`config.mk`:
```
export PLATFORM = ihp-sg13g2
export DESIGN_NAME = axi4lite_rd_arbiter
export DESIGN_NICKNAME = d
export VERILOG_FILES = /design/src/rtl/axi4lite_pkg.sv /design/src/rtl/axi4lite_rd_arbiter_rr_pick.sv /design/src/rtl/axi4lite_rd_arbiter.sv
export SDC_FILE = /design/constraint.sdc
export NUM_CORES = 1
export LEC_CHECK = 0
export ABC_CLOCK_PERIOD_IN_PS = 1300
export BUFFER_PORTS_ARGS = -buffer_cell sg13g2_buf_2
export CAP_MARGIN = 20
export CORE_ASPECT_RATIO = 1.5
export CORE_UTILIZATION = 51
export CTS_CLUSTER_DIAMETER = 30
export DETAILED_ROUTE_END_ITERATION = 10
export GPL_ROUTABILITY_DRIVEN = 0
export GPL_TIMING_DRIVEN = 0
export PLACE_DENSITY = 0.83
export SLEW_MARGIN = 25
export SYNTH_ARGS = -nofsm -noshare
export SYNTH_HDL_FRONTEND = slang
export SYNTH_SLANG_ARGS = --single-unit
```
`constraint.sdc`:
```
create_clock -name clk -period 1.3 [get_ports clk]
set_input_delay 0.195 -clock clk [delete_from_list [all_inputs] [get_ports clk]]
set_output_delay 0.195 -clock clk [all_outputs]
set_load 0.03 [all_outputs]
```
`src/rtl/axi4lite_pkg.sv`:
```
// Shared AXI4-Lite types: response codes and the read-arbiter FSM states.
package axi4lite_pkg;

    typedef enum logic [1:0] {
        OKAY   = 2'b00,
        EXOKAY = 2'b01,
        SLVERR = 2'b10,
        DECERR = 2'b11
    } axi_resp_t;

    typedef enum logic [1:0] {
        IDLE = 2'b00,
        ADDR = 2'b01,
        DATA = 2'b10
    } rd_arb_state_t;

endpackage

```
`src/rtl/axi4lite_rd_arbiter_rr_pick.sv`:
```
// Combinational round-robin selector: first set request after last_gnt, wrapping.
module rr_pick #(
    parameter int NUM_REQ = 4,
    parameter int IDX_W   = (NUM_REQ > 1) ? $clog2(NUM_REQ) : 1
) (
    input  logic [NUM_REQ-1:0] req,
    input  logic [IDX_W-1:0]   last_gnt,
    output logic [IDX_W-1:0]   gnt_idx,
    output logic               gnt_any
);

    logic [IDX_W-1:0] idx;

    // Scan from the farthest offset down so the nearest requester after last_gnt wins.
    always_comb begin
        gnt_any = 1'b0;
        gnt_idx = '0;
        idx     = '0;
        for (int k = NUM_REQ; k >= 1; k--) begin
            idx = IDX_W'((int'(last_gnt) + k) % NUM_REQ);
            if (req[idx]) begin
                gnt_any = 1'b1;
                gnt_idx = idx;
            end
        end
    end

endmodule

```
`src/rtl/axi4lite_rd_arbiter.sv`:
```
// Round-robin sharing of one AXI4-Lite read master port, one transaction outstanding.
module axi4lite_rd_arbiter
    import axi4lite_pkg::*;
#(
    parameter int ADDR_WIDTH = 32,
    parameter int DATA_WIDTH = 32,
    parameter int NUM_REQ    = 4
) (
    input  logic                          clk,
    input  logic                          rst,
    input  logic [NUM_REQ-1:0]            req_valid,
    input  logic [NUM_REQ*ADDR_WIDTH-1:0] req_addr,
    output logic [NUM_REQ-1:0]            req_ready,
    output logic [NUM_REQ-1:0]            rsp_valid,
    output logic [DATA_WIDTH-1:0]         rsp_data,
    output logic [1:0]                    rsp_resp,
    output logic                          busy,
    output logic [ADDR_WIDTH-1:0]         ARADDR,
    output logic                          ARVALID,
    input  logic                          ARREADY,
    input  logic                          RVALID,
    input  logic [DATA_WIDTH-1:0]         RDATA,
    input  logic [1:0]                    RRESP,
    output logic                          RREADY
);

    localparam int IDX_W = (NUM_REQ > 1) ? $clog2(NUM_REQ) : 1;

    rd_arb_state_t         state_q, state_d;
    logic [IDX_W-1:0]      gnt_q, last_gnt_q, pick_idx;
    logic                  pick_any;
    logic                  latch_req, ar_hs, r_hs;
    logic [ADDR_WIDTH-1:0] araddr_q;
    logic [DATA_WIDTH-1:0] rsp_data_q;
    axi_resp_t             rsp_resp_q;
    logic [NUM_REQ-1:0]    rsp_valid_q, gnt_oh;
    logic [ADDR_WIDTH-1:0] addr_arr [NUM_REQ];

    for (genvar i = 0; i < NUM_REQ; i++) begin : g_addr
        assign addr_arr[i] = req_addr[i*ADDR_WIDTH +: ADDR_WIDTH];
    end

    rr_pick #(
        .NUM_REQ (NUM_REQ),
        .IDX_W   (IDX_W)
    ) u_pick (
        .req      (req_valid),
        .last_gnt (last_gnt_q),
        .gnt_idx  (pick_idx),
        .gnt_any  (pick_any)
    );

    always_comb begin
        state_d   = state_q;
        latch_req = 1'b0;
        ar_hs     = 1'b0;
        r_hs      = 1'b0;
        case (state_q)
            IDLE: begin
                if (pick_any) begin
                    latch_req = 1'b1;
                    state_d   = ADDR;
                end
            end
            ADDR: begin
                if (ARREADY) begin
                    ar_hs   = 1'b1;
                    state_d = DATA;
                end
            end
            DATA: begin
                if (RVALID) begin
                    r_hs    = 1'b1;
                    state_d = IDLE;
                end
            end
            default: state_d = IDLE;
        endcase
    end

    always_ff @(posedge clk or negedge rst) begin
        if (!rst) begin
            state_q     <= IDLE;
            gnt_q       <= '0;
            last_gnt_q  <= IDX_W'(NUM_REQ - 1);
            araddr_q    <= '0;
            rsp_data_q  <= '0;
            rsp_resp_q  <= OKAY;
            rsp_valid_q <= '0;
        end else begin
            state_q     <= state_d;
            rsp_valid_q <= '0;
            if (latch_req) begin
                gnt_q    <= pick_idx;
                araddr_q <= addr_arr[pick_idx];
            end
            // RRESP is forwarded verbatim, error codes included.
            if (r_hs) begin
                rsp_data_q  <= RDATA;
                rsp_resp_q  <= axi_resp_t'(RRESP);
                rsp_valid_q <= gnt_oh;
                last_gnt_q  <= gnt_q;
            end
        end
    end

    assign gnt_oh    = NUM_REQ'(1) << gnt_q;
    assign req_ready = ar_hs ? gnt_oh : '0;
    assign ARVALID   = (state_q == ADDR);
    assign RREADY    = (state_q == DATA);
    assign busy      = (state_q != IDLE);
    assign ARADDR    = araddr_q;
    assign rsp_data  = rsp_data_q;
    assign rsp_resp  = rsp_resp_q;
    assign rsp_valid = rsp_valid_q;

endmodule

```
==> summary.txt, run 1 <==
Global route
  – First-pass GRT wire length: 46,000 um
  – Vias in the first global route: 6,264
  – Antenna violations before repair: 0
  – Total track usage: 0.140
  – GRT overflow: 0
  – Pin count of the biggest net entering global routing: 17

CTS
  – Worst-path clk slew: 0.03 ns
  – H-Tree Depth: 4
  – Worst skew pair latency: 0.29 ns
  – CTS tree: built
  – Clock tree buffer depth: 2
  – CTS buffer count: 17
  – Sink Count: 76
  – Root Driver: buf_8

Timing
  – Setup ws final: -0.0423 ns
  – Clock skew: 0.00261 ns
  – Max-fanout violation count: 1
  – Final hold violations: 0
  – Slew headroom: 0.864
  – Slew Viols, Final: 0
  – Setup TNS: -0.0934 ns
  – Endpoints failing setup: 6
  – Final critical-path required period: 1.34 ns
  – Highest Clock Rate: 0.745 GHz
  – Tightest Pin Transition: 0.342 ns
  – RSZ-0062 raised after global routing: yes
  – Ratio of final minimum period to clock period: 1.03

Final layout
  – Synthesis-to-finish area growth: 47.6%
  – Fraction of layout cells with a size suffix above 1: 0.352
  – Final cell count without fillers: 1,019
  – Antenna diode count: 0
  – Fin area: 14,000 sq um
  – Commonest non-fill, non-tap cells in the layout: 278 x buf_2, 132 x o21ai_1, 96 x nand4_1
  – Nets: 1,187
  – Leading cell type in the layout, fill and taps excluded: buf_2

Place
  – Place WS: -0.376 ns
  – Area after DPL: 12,300 sq um
  – Dpl hpwl: 25,100 um
  – Port bufs: 245
  – Inst Count DP: 986

Yosys
  – Compound-Gate Fraction of Synth Area: 0.165
  – Seq/Total Area, Yosys: 0.393
  – Top post-synthesis cells by area: dfrbpq_1 39%, o21ai_1 13%, nand4_1 11%
  – Xor/xnor share of the synthesized area: 0
  – Mapped Nets: 830
  – Yosys warns: 1
  – Area of the mapped netlist: 9480 sq um
  – Simple-gate area share of the yosys netlist: 0.292
  – Avg Cell Area, Syn: 14.4 sq um
  – Top FF cell, synth: dfrbpq_1
  – Largest family of logic cells by synthesized area: simple AND/OR/NAND/NOR gates
  – Cell count after synthesis: 660
  – #FFs+latches synth: 76
  – Mux share of post-synthesis cell area: 0.0651
  – Synth area leader: dfrbpq_1
  – Synth top area share: 0.393
  – Post-synth cell types: 24

Routing
  – DR vias: 6,816
  – Wirelength, routed: 32,200 um
  – Drt initial violations: 727
  – Avg WL per Cell: 31.6 um
  – Drt pass-1 iters: 5
  – Drt drc: 0
  – Vias per cell: 6.69
  – Final ANT Viol Nets: 0

Power and ir drop
  – Power per standard cell area: 1070 nW/um^2
  – Sw frac: 0.338
  – Reg power frac: 0.336
  – Combinational share of power: 0.487
  – Switch Pwr: 0.00507 W
  – Power Internal: 0.00992 W
  – Leak pwr: 383 nW
  – Clock group share of total power: 0.177
  – Max VDD drop: 14.5 mV

Worst setup path
  – Crit path capture type: flip-flop
  – Req. time, crit path: 1.44 ns
  – Crit path kind: reg -> reg
  – Crit-path max FO: 8
  – Crit path launch type: flip-flop
  – Worst Path Arrival: 1.48 ns

Die
  – Area of the die: 29,500 sq um
  – Die Span Y: 202 um
  – Die Wd: 146 um
  – Initial Utilization: 0.526
  – Io pins: 247
  – # Taps: 0
  – Placeable Area: 18,000 sq um
  – Row count: 43

Flow run
  – Maxcap violations: 0

Status
  – Run status: finished with violations
  – Violated checks: fanout limit, setup timing

Worst hold path
  – Min-Delay Path Class: in -> reg
-- per-stage QoR --
stage | total power [W] | util | hold slack, ns
2_1_floorplan | 0.00866 | - | 0.281
3_3_place_gp | 0.0105 | 0.649 | 0.309
3_5_place_dp | 0.0109 | 0.682 | 0.310
4_1_cts | 0.0142 | 0.747 | 0.0751
5_1_grt | 0.0156 | 0.776 | 0.0735
6_report | 0.0150 | 0.776 | 0.0953
-- critical path: stages (launching register included) --
cell and delay [ns]:
dfrbpq_2 0.21, and2_2 0.16, or3_1 0.12, buf_8 0.09, buf_8 0.07, buf_8 0.07
a21oi_2 0.05, o21ai_1 0.22, nand4_1 0.18
-- power groups by stage --
stage / Combinational [W] / Clock [W] / Sequential, W
5_1_grt: 0.00774 / 0.00276 / 0.00510
6_report: 0.00731 / 0.00265 / 0.00504
2_1_floorplan: 0.00275 / 0 / 0.00591
4_1_cts: 0.00647 / 0.00267 / 0.00503
3_3_place_gp: 0.00550 / 0 / 0.00500
3_5_place_dp: 0.00588 / 0 / 0.00504
-- synthesized netlist by cell type (all sizes together) (4+ instances only) --
library cell    n
buf            83
dfrbpq         76
mux2           34
a21oi          36
nand3          64
and2           34
nand2          40
o21ai         132
or2             4
nand4          96
nor2           12
nor2b          35
-- logic make-up after synthesis --
group           count (synthesis)
compound gates                171
buf+inv                        85
flops                          76
mux                            34
simple gates                  294
-- state kept, by name, summed over array words and instances (netlist names) --
register	flops
rsp_resp	2
last_gnt_q	2
gnt_q	2
ARADDR	32
rsp_data	32
state_q	2
rsp_valid	4
-- final timing paths --
check                              startpoint      endpoint  slack (ns)  cells past startpoint
worst max-delay path            last_gnt_q[0]    ARADDR[23]       -0.04                      8
worst min-delay path                RDATA[16]  rsp_data[16]         0.1                      2
worst max register to register  last_gnt_q[0]    ARADDR[23]       -0.04                      8
max in group asynchronous                 rst  rsp_data[19]        0.45                      4
worst min register to register    rsp_resp[0]   rsp_resp[0]        0.32                      1
min in group asynchronous                 rst     ARADDR[2]        0.32                      2
-- area by class of cell --
class,count,area (sq um)
flip-flops and latches,76,3720
inverters,2,10.9
multi-input cells,499,4970
fillers,794,4030
clock inverters,4,21.8
repair buffers,340,3480
clock buffers,17,749
plain buffers,81,1030
-- timing repair --
| action | 4_1_cts | 5_1_grt |
|---|---|---|
| pin swaps | 22 | 76 |
| hold buffers | 0 | 0 |
| setup endpoints to repair | 33 | 58 |
| resized for setup | 83 | 52 |
| hold endpoints to repair | 0 | 0 |
| setup buffers | 9 | 5 |
-- layer usage --
layer   track usage  routed length (um)
Metal2        0.371               15400
Metal3        0.195               13200
Metal4       0.0167                3600
Metal5            0                  17
(Power assumes the default switching activity.)
==> run 2, diff against run 1 <==
--- a/config.mk
+++ b/config.mk
@@ -15,6 +15,7 @@
 export GPL_ROUTABILITY_DRIVEN = 0
 export GPL_TIMING_DRIVEN = 0
 export PLACE_DENSITY = 0.83
+export SKIP_LAST_GASP = 1
 export SLEW_MARGIN = 25
 export SYNTH_ARGS = -nofsm -noshare
 export SYNTH_HDL_FRONTEND = slang
==> run 2 against run 1 <==
Effect of this change:
- final cell count is the same
- the flow still finishes with violations (fanout limit, setup timing)
- clock skew about the same
- routed wire length hardly changed
- power is 0.43% lower
- highest routed layer unchanged
==> summary.txt, run 2 (same netlist as run 1, synthesis figures left out) <==
Timing
  – Clock skew: 0.00303 ns (was 0.00261 ns)
  – Final hold violations: 0 (unchanged)
  – RSZ-0062 raised after global routing: yes (unchanged)
  – Slew headroom: 0.871 (was 0.864)
  – Final critical-path required period: 1.33 ns (was 1.34 ns)
  – Max-fanout violation count: 1 (unchanged)
  – Setup ws final: -0.0337 ns (was -0.0423 ns)
  – Endpoints failing setup: 5 (was 6)
  – Ratio of final minimum period to clock period: 1.03 (about the same)
  – Tightest Pin Transition: 0.323 ns (was 0.342 ns)
  – Highest Clock Rate: 0.750 GHz (was 0.745 GHz)
  – Hold_ws: 0.0935 ns (was 0.0953 ns)
  – Slew Viols, Final: 0 (unchanged)

CTS
  – CTS Hold Buffers Added: 0 (unchanged)
  – Worst-path clk slew: 0.03 ns (about the same)
  – Sink Count: 76 (unchanged)
  – H-Tree Depth: 4 (unchanged)
  – Clock tree buffer depth: 2 (unchanged)
  – CTS buffer count: 17 (unchanged)
  – Worst skew pair latency: 0.29 ns (about the same)
  – CTS tree: built (unchanged)
  – Root Driver: buf_8 (unchanged)

Final layout
  – Fraction of layout cells with a size suffix above 1: 0.352 (unchanged)
  – Commonest non-fill, non-tap cells in the layout: 278 x buf_2, 132 x o21ai_1, 96 x nand4_1 (unchanged)
  – Layout Utilization: 0.774 (was 0.776)
  – Leading cell type in the layout, fill and taps excluded: buf_2 (unchanged)
  – Synthesis-to-finish area growth: 47.1% (was 47.6%)
  – Area of the multi-input gates: 4970 sq um (unchanged)
  – Register Area: 3730 sq um (was 3720 sq um)
  – Nets: 1,187 (unchanged)
  – Layout filler cell count: 803 (was 794)
  – Antenna diode count: 0 (unchanged)

Power and ir drop
  – Power Internal: 0.00985 W (was 0.00992 W)
  – Reg power frac: 0.338 (was 0.336)
  – Leak pwr: 383 nW (about the same)
  – Max VDD drop: 14.5 mV (about the same)
  – Sw frac: 0.340 (was 0.338)
  – Clock group share of total power: 0.178 (was 0.177)
  – Combinational share of power: 0.484 (was 0.487)
  – Switch Pwr: 0.00508 W (was 0.00507 W)
  – Power per standard cell area: 1070 nW/um^2 (about the same)

Worst setup path
  – Cell mode on critical path: buf_8 (unchanged)
  – Crit path to: ARADDR[23] (unchanged)
  – Worst setup startpoint: last_gnt_q[0] (unchanged)
  – Worst reg-to-reg path cell count: 10 (was 8)
  – Crit path kind: reg -> reg (unchanged)
  – Worst R2R End: ARADDR[23] (unchanged)
  – CP delay by family, top: simple AND/OR/NAND/NOR gates (unchanged)
  – R2R Path Start: last_gnt_q[0] (unchanged)
  – Max stage delay on crit path: 0.20 ns (was 0.22 ns)
  – WP depth: 10 (was 8)
  – Critical path's slowest cell: dfrbpq_2 (was o21ai_1)
  – Reg2reg setup slack: -0.03 ns (was -0.04 ns)
  – Buf/Inv on CP: 5 (was 3)
  – Crit path launch type: flip-flop (unchanged)
  – Crit-path max FO: 8 (unchanged)
  – Req. time, crit path: 1.44 ns (about the same)
  – CP cell instances: and2_1 -> buf_8 -> or3_1 -> buf_8 -> a21o_1 -> buf_8 -> buf_16 -> buf_16 -> nand4_1 -> nand4_1 (was and2_2 -> or3_1 -> buf_8 -> buf_8 -> buf_8 -> a21oi_2 -> o21ai_1 -> nand4_1)
  – Worst Path Arrival: 1.48 ns (about the same)
  – Crit path capture type: flip-flop (unchanged)

Die
  – Die Span Y: 202 um (unchanged)
  – Area of the die: 29,500 sq um (unchanged)
  – Io pins: 247 (unchanged)
  – Row count: 43 (unchanged)
  – Die Wd: 146 um (unchanged)
  – Placeable Area: 18,000 sq um (unchanged)
  – Initial Utilization: 0.526 (unchanged)
  – # Taps: 0 (unchanged)

Worst hold path
  – Min-Delay Path Class: in -> reg (unchanged)

Routing
  – DR vias: 6,779 (was 6,816)
  – Drt drc: 0 (unchanged)
  – Drt initial violations: 626 (was 727)
  – Avg WL per Cell: 31.6 um (about the same)
  – Final ANT Viol Nets: 0 (unchanged)
  – Vias per cell: 6.65 (was 6.69)
  – Drt pass-1 iters: 4 (was 5)
  – Wirelength, routed: 32,200 um (about the same)

Global route
  – Vias in the first global route: 6,261 (was 6,264)
  – GRT overflow: 0 (unchanged)
  – First-pass GRT wire length: 46,000 um (about the same)
  – Antenna violations before repair: 0 (unchanged)
  – Pin count of the biggest net entering global routing: 17 (unchanged)
  – Total track usage: 0.140 (about the same)

Place
  – Dpl hpwl: 25,100 um (unchanged)
  – Port bufs: 245 (unchanged)

Flow run
  – Maxcap violations: 0 (unchanged)

Status
  – Run status: finished with violations (unchanged)
  – Violated checks: fanout limit, setup timing (unchanged)
## run 2: stage by stage
step / setup slack, ns / instances / power (W) / area, sq um / TNS [ns]
CTS: -0.0110 / 1015 / 0.0142 / 13400 / -0.0517
global route: -0.122 / 1019 / 0.0155 / 13900 / -1.57
finish: -0.0337 / 1019 / 0.0149 / 13900 / -0.0780
global placement: -0.154 / 905 / 0.0105 / 11700 / -10.99
floorplan: 0.107 / 660 / 0.00866 / 9480 / 0
detailed placement: -0.376 / 986 / 0.0109 / 12300 / -11.03
## run 2: repair_timing
action / in CTS / in global routing
pin swaps: 22 / 71
setup buffers: 9 / 7
endpoints found under the setup margin: 33 / 58
gates resized for setup: 81 / 53
## run 2: worst min path at each step
| stage | endpoint | slack (ns) | startpoint | cells past startpoint |
|---|---|---|---|---|
| after floorplan | last_gnt_q[0] | 0.28 | last_gnt_q[0] | 2 |
| after global placement | rsp_data[17] | 0.31 | rsp_data[17] | 1 |
| after detailed placement | rsp_data[3] | 0.31 | rsp_data[3] | 1 |
| after CTS | rsp_data[16] | 0.08 | RDATA[16] | 2 |
| after global routing | rsp_data[20] | 0.07 | RDATA[20] | 2 |
| final | rsp_data[16] | 0.09 | RDATA[16] | 2 |
## run 2: cell type report
class | count | area share
multi-input combinational | 499 | 0.357
sequential | 76 | 0.267
timing repair buffer | 342 | 0.250
buffer | 79 | 0.0704
clock buffer | 17 | 0.0537
clock inverter | 4 | 0.00156
inverter | 2 | 0.000781
## run 2: routing by layer
metal	vias to the layer above	wire length, um	GRT usage
Metal1	3185	-	-
Metal2	3141	15600	0.371
Metal3	449	13200	0.195
Metal4	4	3340	0.0167
Metal5	-	4	0
## run 2: power by group through the flow
stage	combinational [W]	sequential [W]	clock [W]
global route	0.00763	0.00512	0.00276
floorplan	0.00275	0.00591	0
global placement	0.00550	0.00500	0
CTS	0.00646	0.00503	0.00267
detailed placement	0.00588	0.00504	0
finish	0.00722	0.00505	0.00266
==> run 3, diff against run 2 <==
--- a/config.mk
+++ b/config.mk
@@ -6,7 +6,7 @@
 export NUM_CORES = 1
 export LEC_CHECK = 0
 export ABC_CLOCK_PERIOD_IN_PS = 1300
-export BUFFER_PORTS_ARGS = -buffer_cell sg13g2_buf_2
+export BUFFER_PORTS_ARGS = -buffer_cell sg13g2_buf_1
 export CAP_MARGIN = 20
 export CORE_ASPECT_RATIO = 1.5
 export CORE_UTILIZATION = 51
@@ -14,7 +14,8 @@
 export DETAILED_ROUTE_END_ITERATION = 10
 export GPL_ROUTABILITY_DRIVEN = 0
 export GPL_TIMING_DRIVEN = 0
-export PLACE_DENSITY = 0.83
+export MAX_ROUTING_LAYER = Metal4
+export PLACE_DENSITY_LB_ADDON = 0.25
 export SKIP_LAST_GASP = 1
 export SLEW_MARGIN = 25
 export SYNTH_ARGS = -nofsm -noshare
==> run 3 against run 2 <==
Effect of this change:
- largest power group unchanged
- first-iteration DRC count increased by 13%
- maximum frequency grew 1.1%
- clock-buffer cell count unchanged
- sequential power is essentially flat
- the run still ends with fanout limit, setup timing unresolved
- clock skew increased by 0.0052 ns
- final area down 4.2%
- sequential share of layout area is 1.2 points higher
- power shrank 3.2%
- global-route usage up 5.6 points
- die area stayed put
- combinational power decreased by 6.4%
- critical endpoint is now ARADDR[19]
==> summary.txt, run 3 (same netlist as run 1, synthesis figures left out) <==
Routing
  – Drt pass-1 iters: 5 (was 4)
  – Avg WL per Cell: 31.2 um (was 31.6 um)
  – Vias per cell: 6.76 (was 6.65)
  – DR vias: 6,871 (was 6,779)
  – DR WL Metal4: 2990 um (was 3340 um)
  – Drt initial violations: 710 (was 626)
  – Drt drc: 0 (unchanged)
  – WL Metal3: 13,400 um (was 13,200 um)
  – Wirelength, routed: 31,700 um (was 32,200 um)
  – WL Metal2: 15,300 um (was 15,600 um)
  – Final ANT Viol Nets: 0 (unchanged)

Timing
  – Slew Viols, Final: 0 (unchanged)
  – Clock skew: 0.00826 ns (was 0.00303 ns)
  – Tightest Pin Transition: 0.337 ns (was 0.323 ns)
  – Highest Clock Rate: 0.758 GHz (was 0.750 GHz)
  – RSZ-0062 raised after global routing: yes (unchanged)
  – Final hold violations: 0 (unchanged)
  – Ratio of final minimum period to clock period: 1.02 (was 1.03)
  – Setup ws final: -0.0195 ns (was -0.0337 ns)
  – Final critical-path required period: 1.32 ns (was 1.33 ns)
  – Slew headroom: 0.865 (was 0.871)
  – Endpoints failing setup: 1 (was 5)
  – Max-fanout violation count: 1 (unchanged)

Worst setup path
  – Crit path kind: reg -> reg (unchanged)
  – CP cell instances: and2_2 -> or3_1 -> buf_8 -> a21o_1 -> buf_8 -> buf_8 -> buf_8 -> nand4_1 -> nand4_1 (was and2_1 -> buf_8 -> or3_1 -> buf_8 -> a21o_1 -> buf_8 -> buf_16 -> buf_16 -> nand4_1 -> nand4_1)
  – R2R Path Start: last_gnt_q[0] (unchanged)
  – Buf/Inv on CP: 4 (was 5)
  – Crit-path max FO: 8 (unchanged)
  – Cell mode on critical path: buf_8 (unchanged)
  – Crit path capture type: flip-flop (unchanged)
  – Worst Path Arrival: 1.47 ns (was 1.48 ns)
  – CP delay by family, top: simple AND/OR/NAND/NOR gates (unchanged)
  – Req. time, crit path: 1.45 ns (was 1.44 ns)
  – Reg2reg setup slack: -0.02 ns (was -0.03 ns)
  – Max stage delay on crit path: 0.19 ns (was 0.20 ns)
  – Critical path's slowest cell: dfrbpq_2 (unchanged)
  – Worst setup startpoint: last_gnt_q[0] (unchanged)
  – Crit path launch type: flip-flop (unchanged)

Place
  – Port bufs: 245 (unchanged)
  – Place WS: -0.392 ns (was -0.376 ns)
  – Dpl hpwl: 25,600 um (was 25,100 um)
  – Inst Count DP: 987 (was 986)

Global route
  – GRT overflow: 0 (unchanged)
  – GR peak layer: Metal2 (unchanged)
  – Vias in the first global route: 6,395 (was 6,261)
  – Antenna violations before repair: 0 (unchanged)
  – GR Util Metal4: 0.0157 (was 0.0167)
  – Total track usage: 0.196 (was 0.140)
  – Global routing usage on Metal3: 0.203 (was 0.195)
  – Metal2 Resource Use GR: 0.366 (was 0.371)
  – First-pass GRT wire length: 46,700 um (was 46,000 um)
  – Pin count of the biggest net entering global routing: 17 (unchanged)

CTS
  – Clock tree buffer depth: 2 (unchanged)
  – CTS buffer count: 17 (unchanged)
  – CTS tree: built (unchanged)
  – Sink Count: 76 (unchanged)
  – Worst skew pair latency: 0.30 ns (was 0.29 ns)
  – Worst-path clk slew: 0.03 ns (about the same)
  – CTS Hold Buffers Added: 0 (unchanged)
  – Root Driver: buf_8 (unchanged)
  – H-Tree Depth: 4 (unchanged)

Die
  – Die Wd: 146 um (unchanged)
  – Row count: 43 (unchanged)
  – Initial Utilization: 0.526 (unchanged)
  – # Taps: 0 (unchanged)
  – Placeable Area: 18,000 sq um (unchanged)
  – Area of the die: 29,500 sq um (unchanged)
  – Die Span Y: 202 um (unchanged)
  – Io pins: 247 (unchanged)

Final layout
  – Antenna diode count: 0 (unchanged)
  – Fraction of layout cells with a size suffix above 1: 0.118 (was 0.352)
  – Synthesis-to-finish area growth: 40.9% (was 47.1%)
  – Commonest non-fill, non-tap cells in the layout: 325 x buf_1, 132 x o21ai_1, 96 x nand4_1 (was 278 x buf_2, 132 x o21ai_1, 96 x nand4_1)
  – Layout Utilization: 0.741 (was 0.774)
  – Final cell count without fillers: 1,016 (was 1,019)
  – Leading cell type in the layout, fill and taps excluded: buf_1 (was buf_2)
  – Nets: 1,184 (was 1,187)

Status
  – Run status: finished with violations (unchanged)
  – Violated checks: fanout limit, setup timing (unchanged)

Worst hold path
  – Min-Delay Path Class: in -> reg (unchanged)
  – Min-delay src: RDATA[16] (unchanged)

Power and ir drop
  – Tot Pwr: 0.0145 W (was 0.0149 W)
  – Leak pwr: 403 nW (was 383 nW)
  – Max VDD drop: 19.3 mV (was 14.5 mV)
  – Power per standard cell area: 1080 nW/um^2 (was 1070 nW/um^2)

Flow run
  – Maxcap violations: 0 (unchanged)
-- run 3: cell count changes in the layout (fill, tap and decap cells not counted) --
cell     delta
buf_2     -242
buf_1     +236
buf_4       +7
buf_16      -5
a21oi_1     +2
a21oi_2     -2
and2_1      -1
and2_2      +1
buf_8       +1
nor2_1      -1
nor2_2      +1
-- run 3: area by class of cell --
cell class / instances / area [sq um]
inverters: 2 / 10.9
multi-input cells: 499 / 4970
flip-flops and latches: 76 / 3730
clock inverters: 4 / 21.8
clock buffers: 17 / 749
repair buffers: 338 / 2950
fillers: 813 / 4670
plain buffers: 80 / 924
-- run 3: what timing repair did --
action / 4_1_cts / 5_1_grt
resized for setup: 70 / 67
setup buffers: 4 / 7
cloned: 0 / 0
hold endpoints to repair: 0 / 0
endpoints found under the setup margin: 33 / 60
pin swaps: 27 / 54
-- run 3: report_power, final --
| group | total [W] | internal, W | switching [W] |
|---|---|---|---|
| registers | 0.00505 | 0.00471 | 0.000349 |
| clock network | 0.00265 | 0.00185 | 0.000800 |
| logic | 0.00676 | 0.00290 | 0.00386 |
-- run 3: path summary, 6_finish.rpt --
path,endpoint,cells past startpoint
worst max-delay path,ARADDR[19],9
worst min-delay path,rsp_data[16],2
worst max register to register,ARADDR[19],9
worst min register to register,last_gnt_q[0],2
max in group asynchronous,rsp_data[9],5
min in group asynchronous,ARADDR[2],3
-- run 3: metrics by stage --
stage / TNS, ns / cell area [sq um] / hold WS, ns
after floorplan: 0 / 9480 / 0.281
after global placement: -71.05 / 11300 / 0.300
after detailed placement: -11.21 / 11800 / 0.308
after CTS: -0.00479 / 12900 / 0.0760
after global routing: -1.06 / 13400 / 0.0724
final: -0.0195 / 13400 / 0.0923
-- run 3: layer usage --
layer,vias to the layer above,part of all wire
Metal5,-,0
Metal4,0,0.094
Metal3,500,0.42
Metal2,3200,0.48
Metal1,3171,-
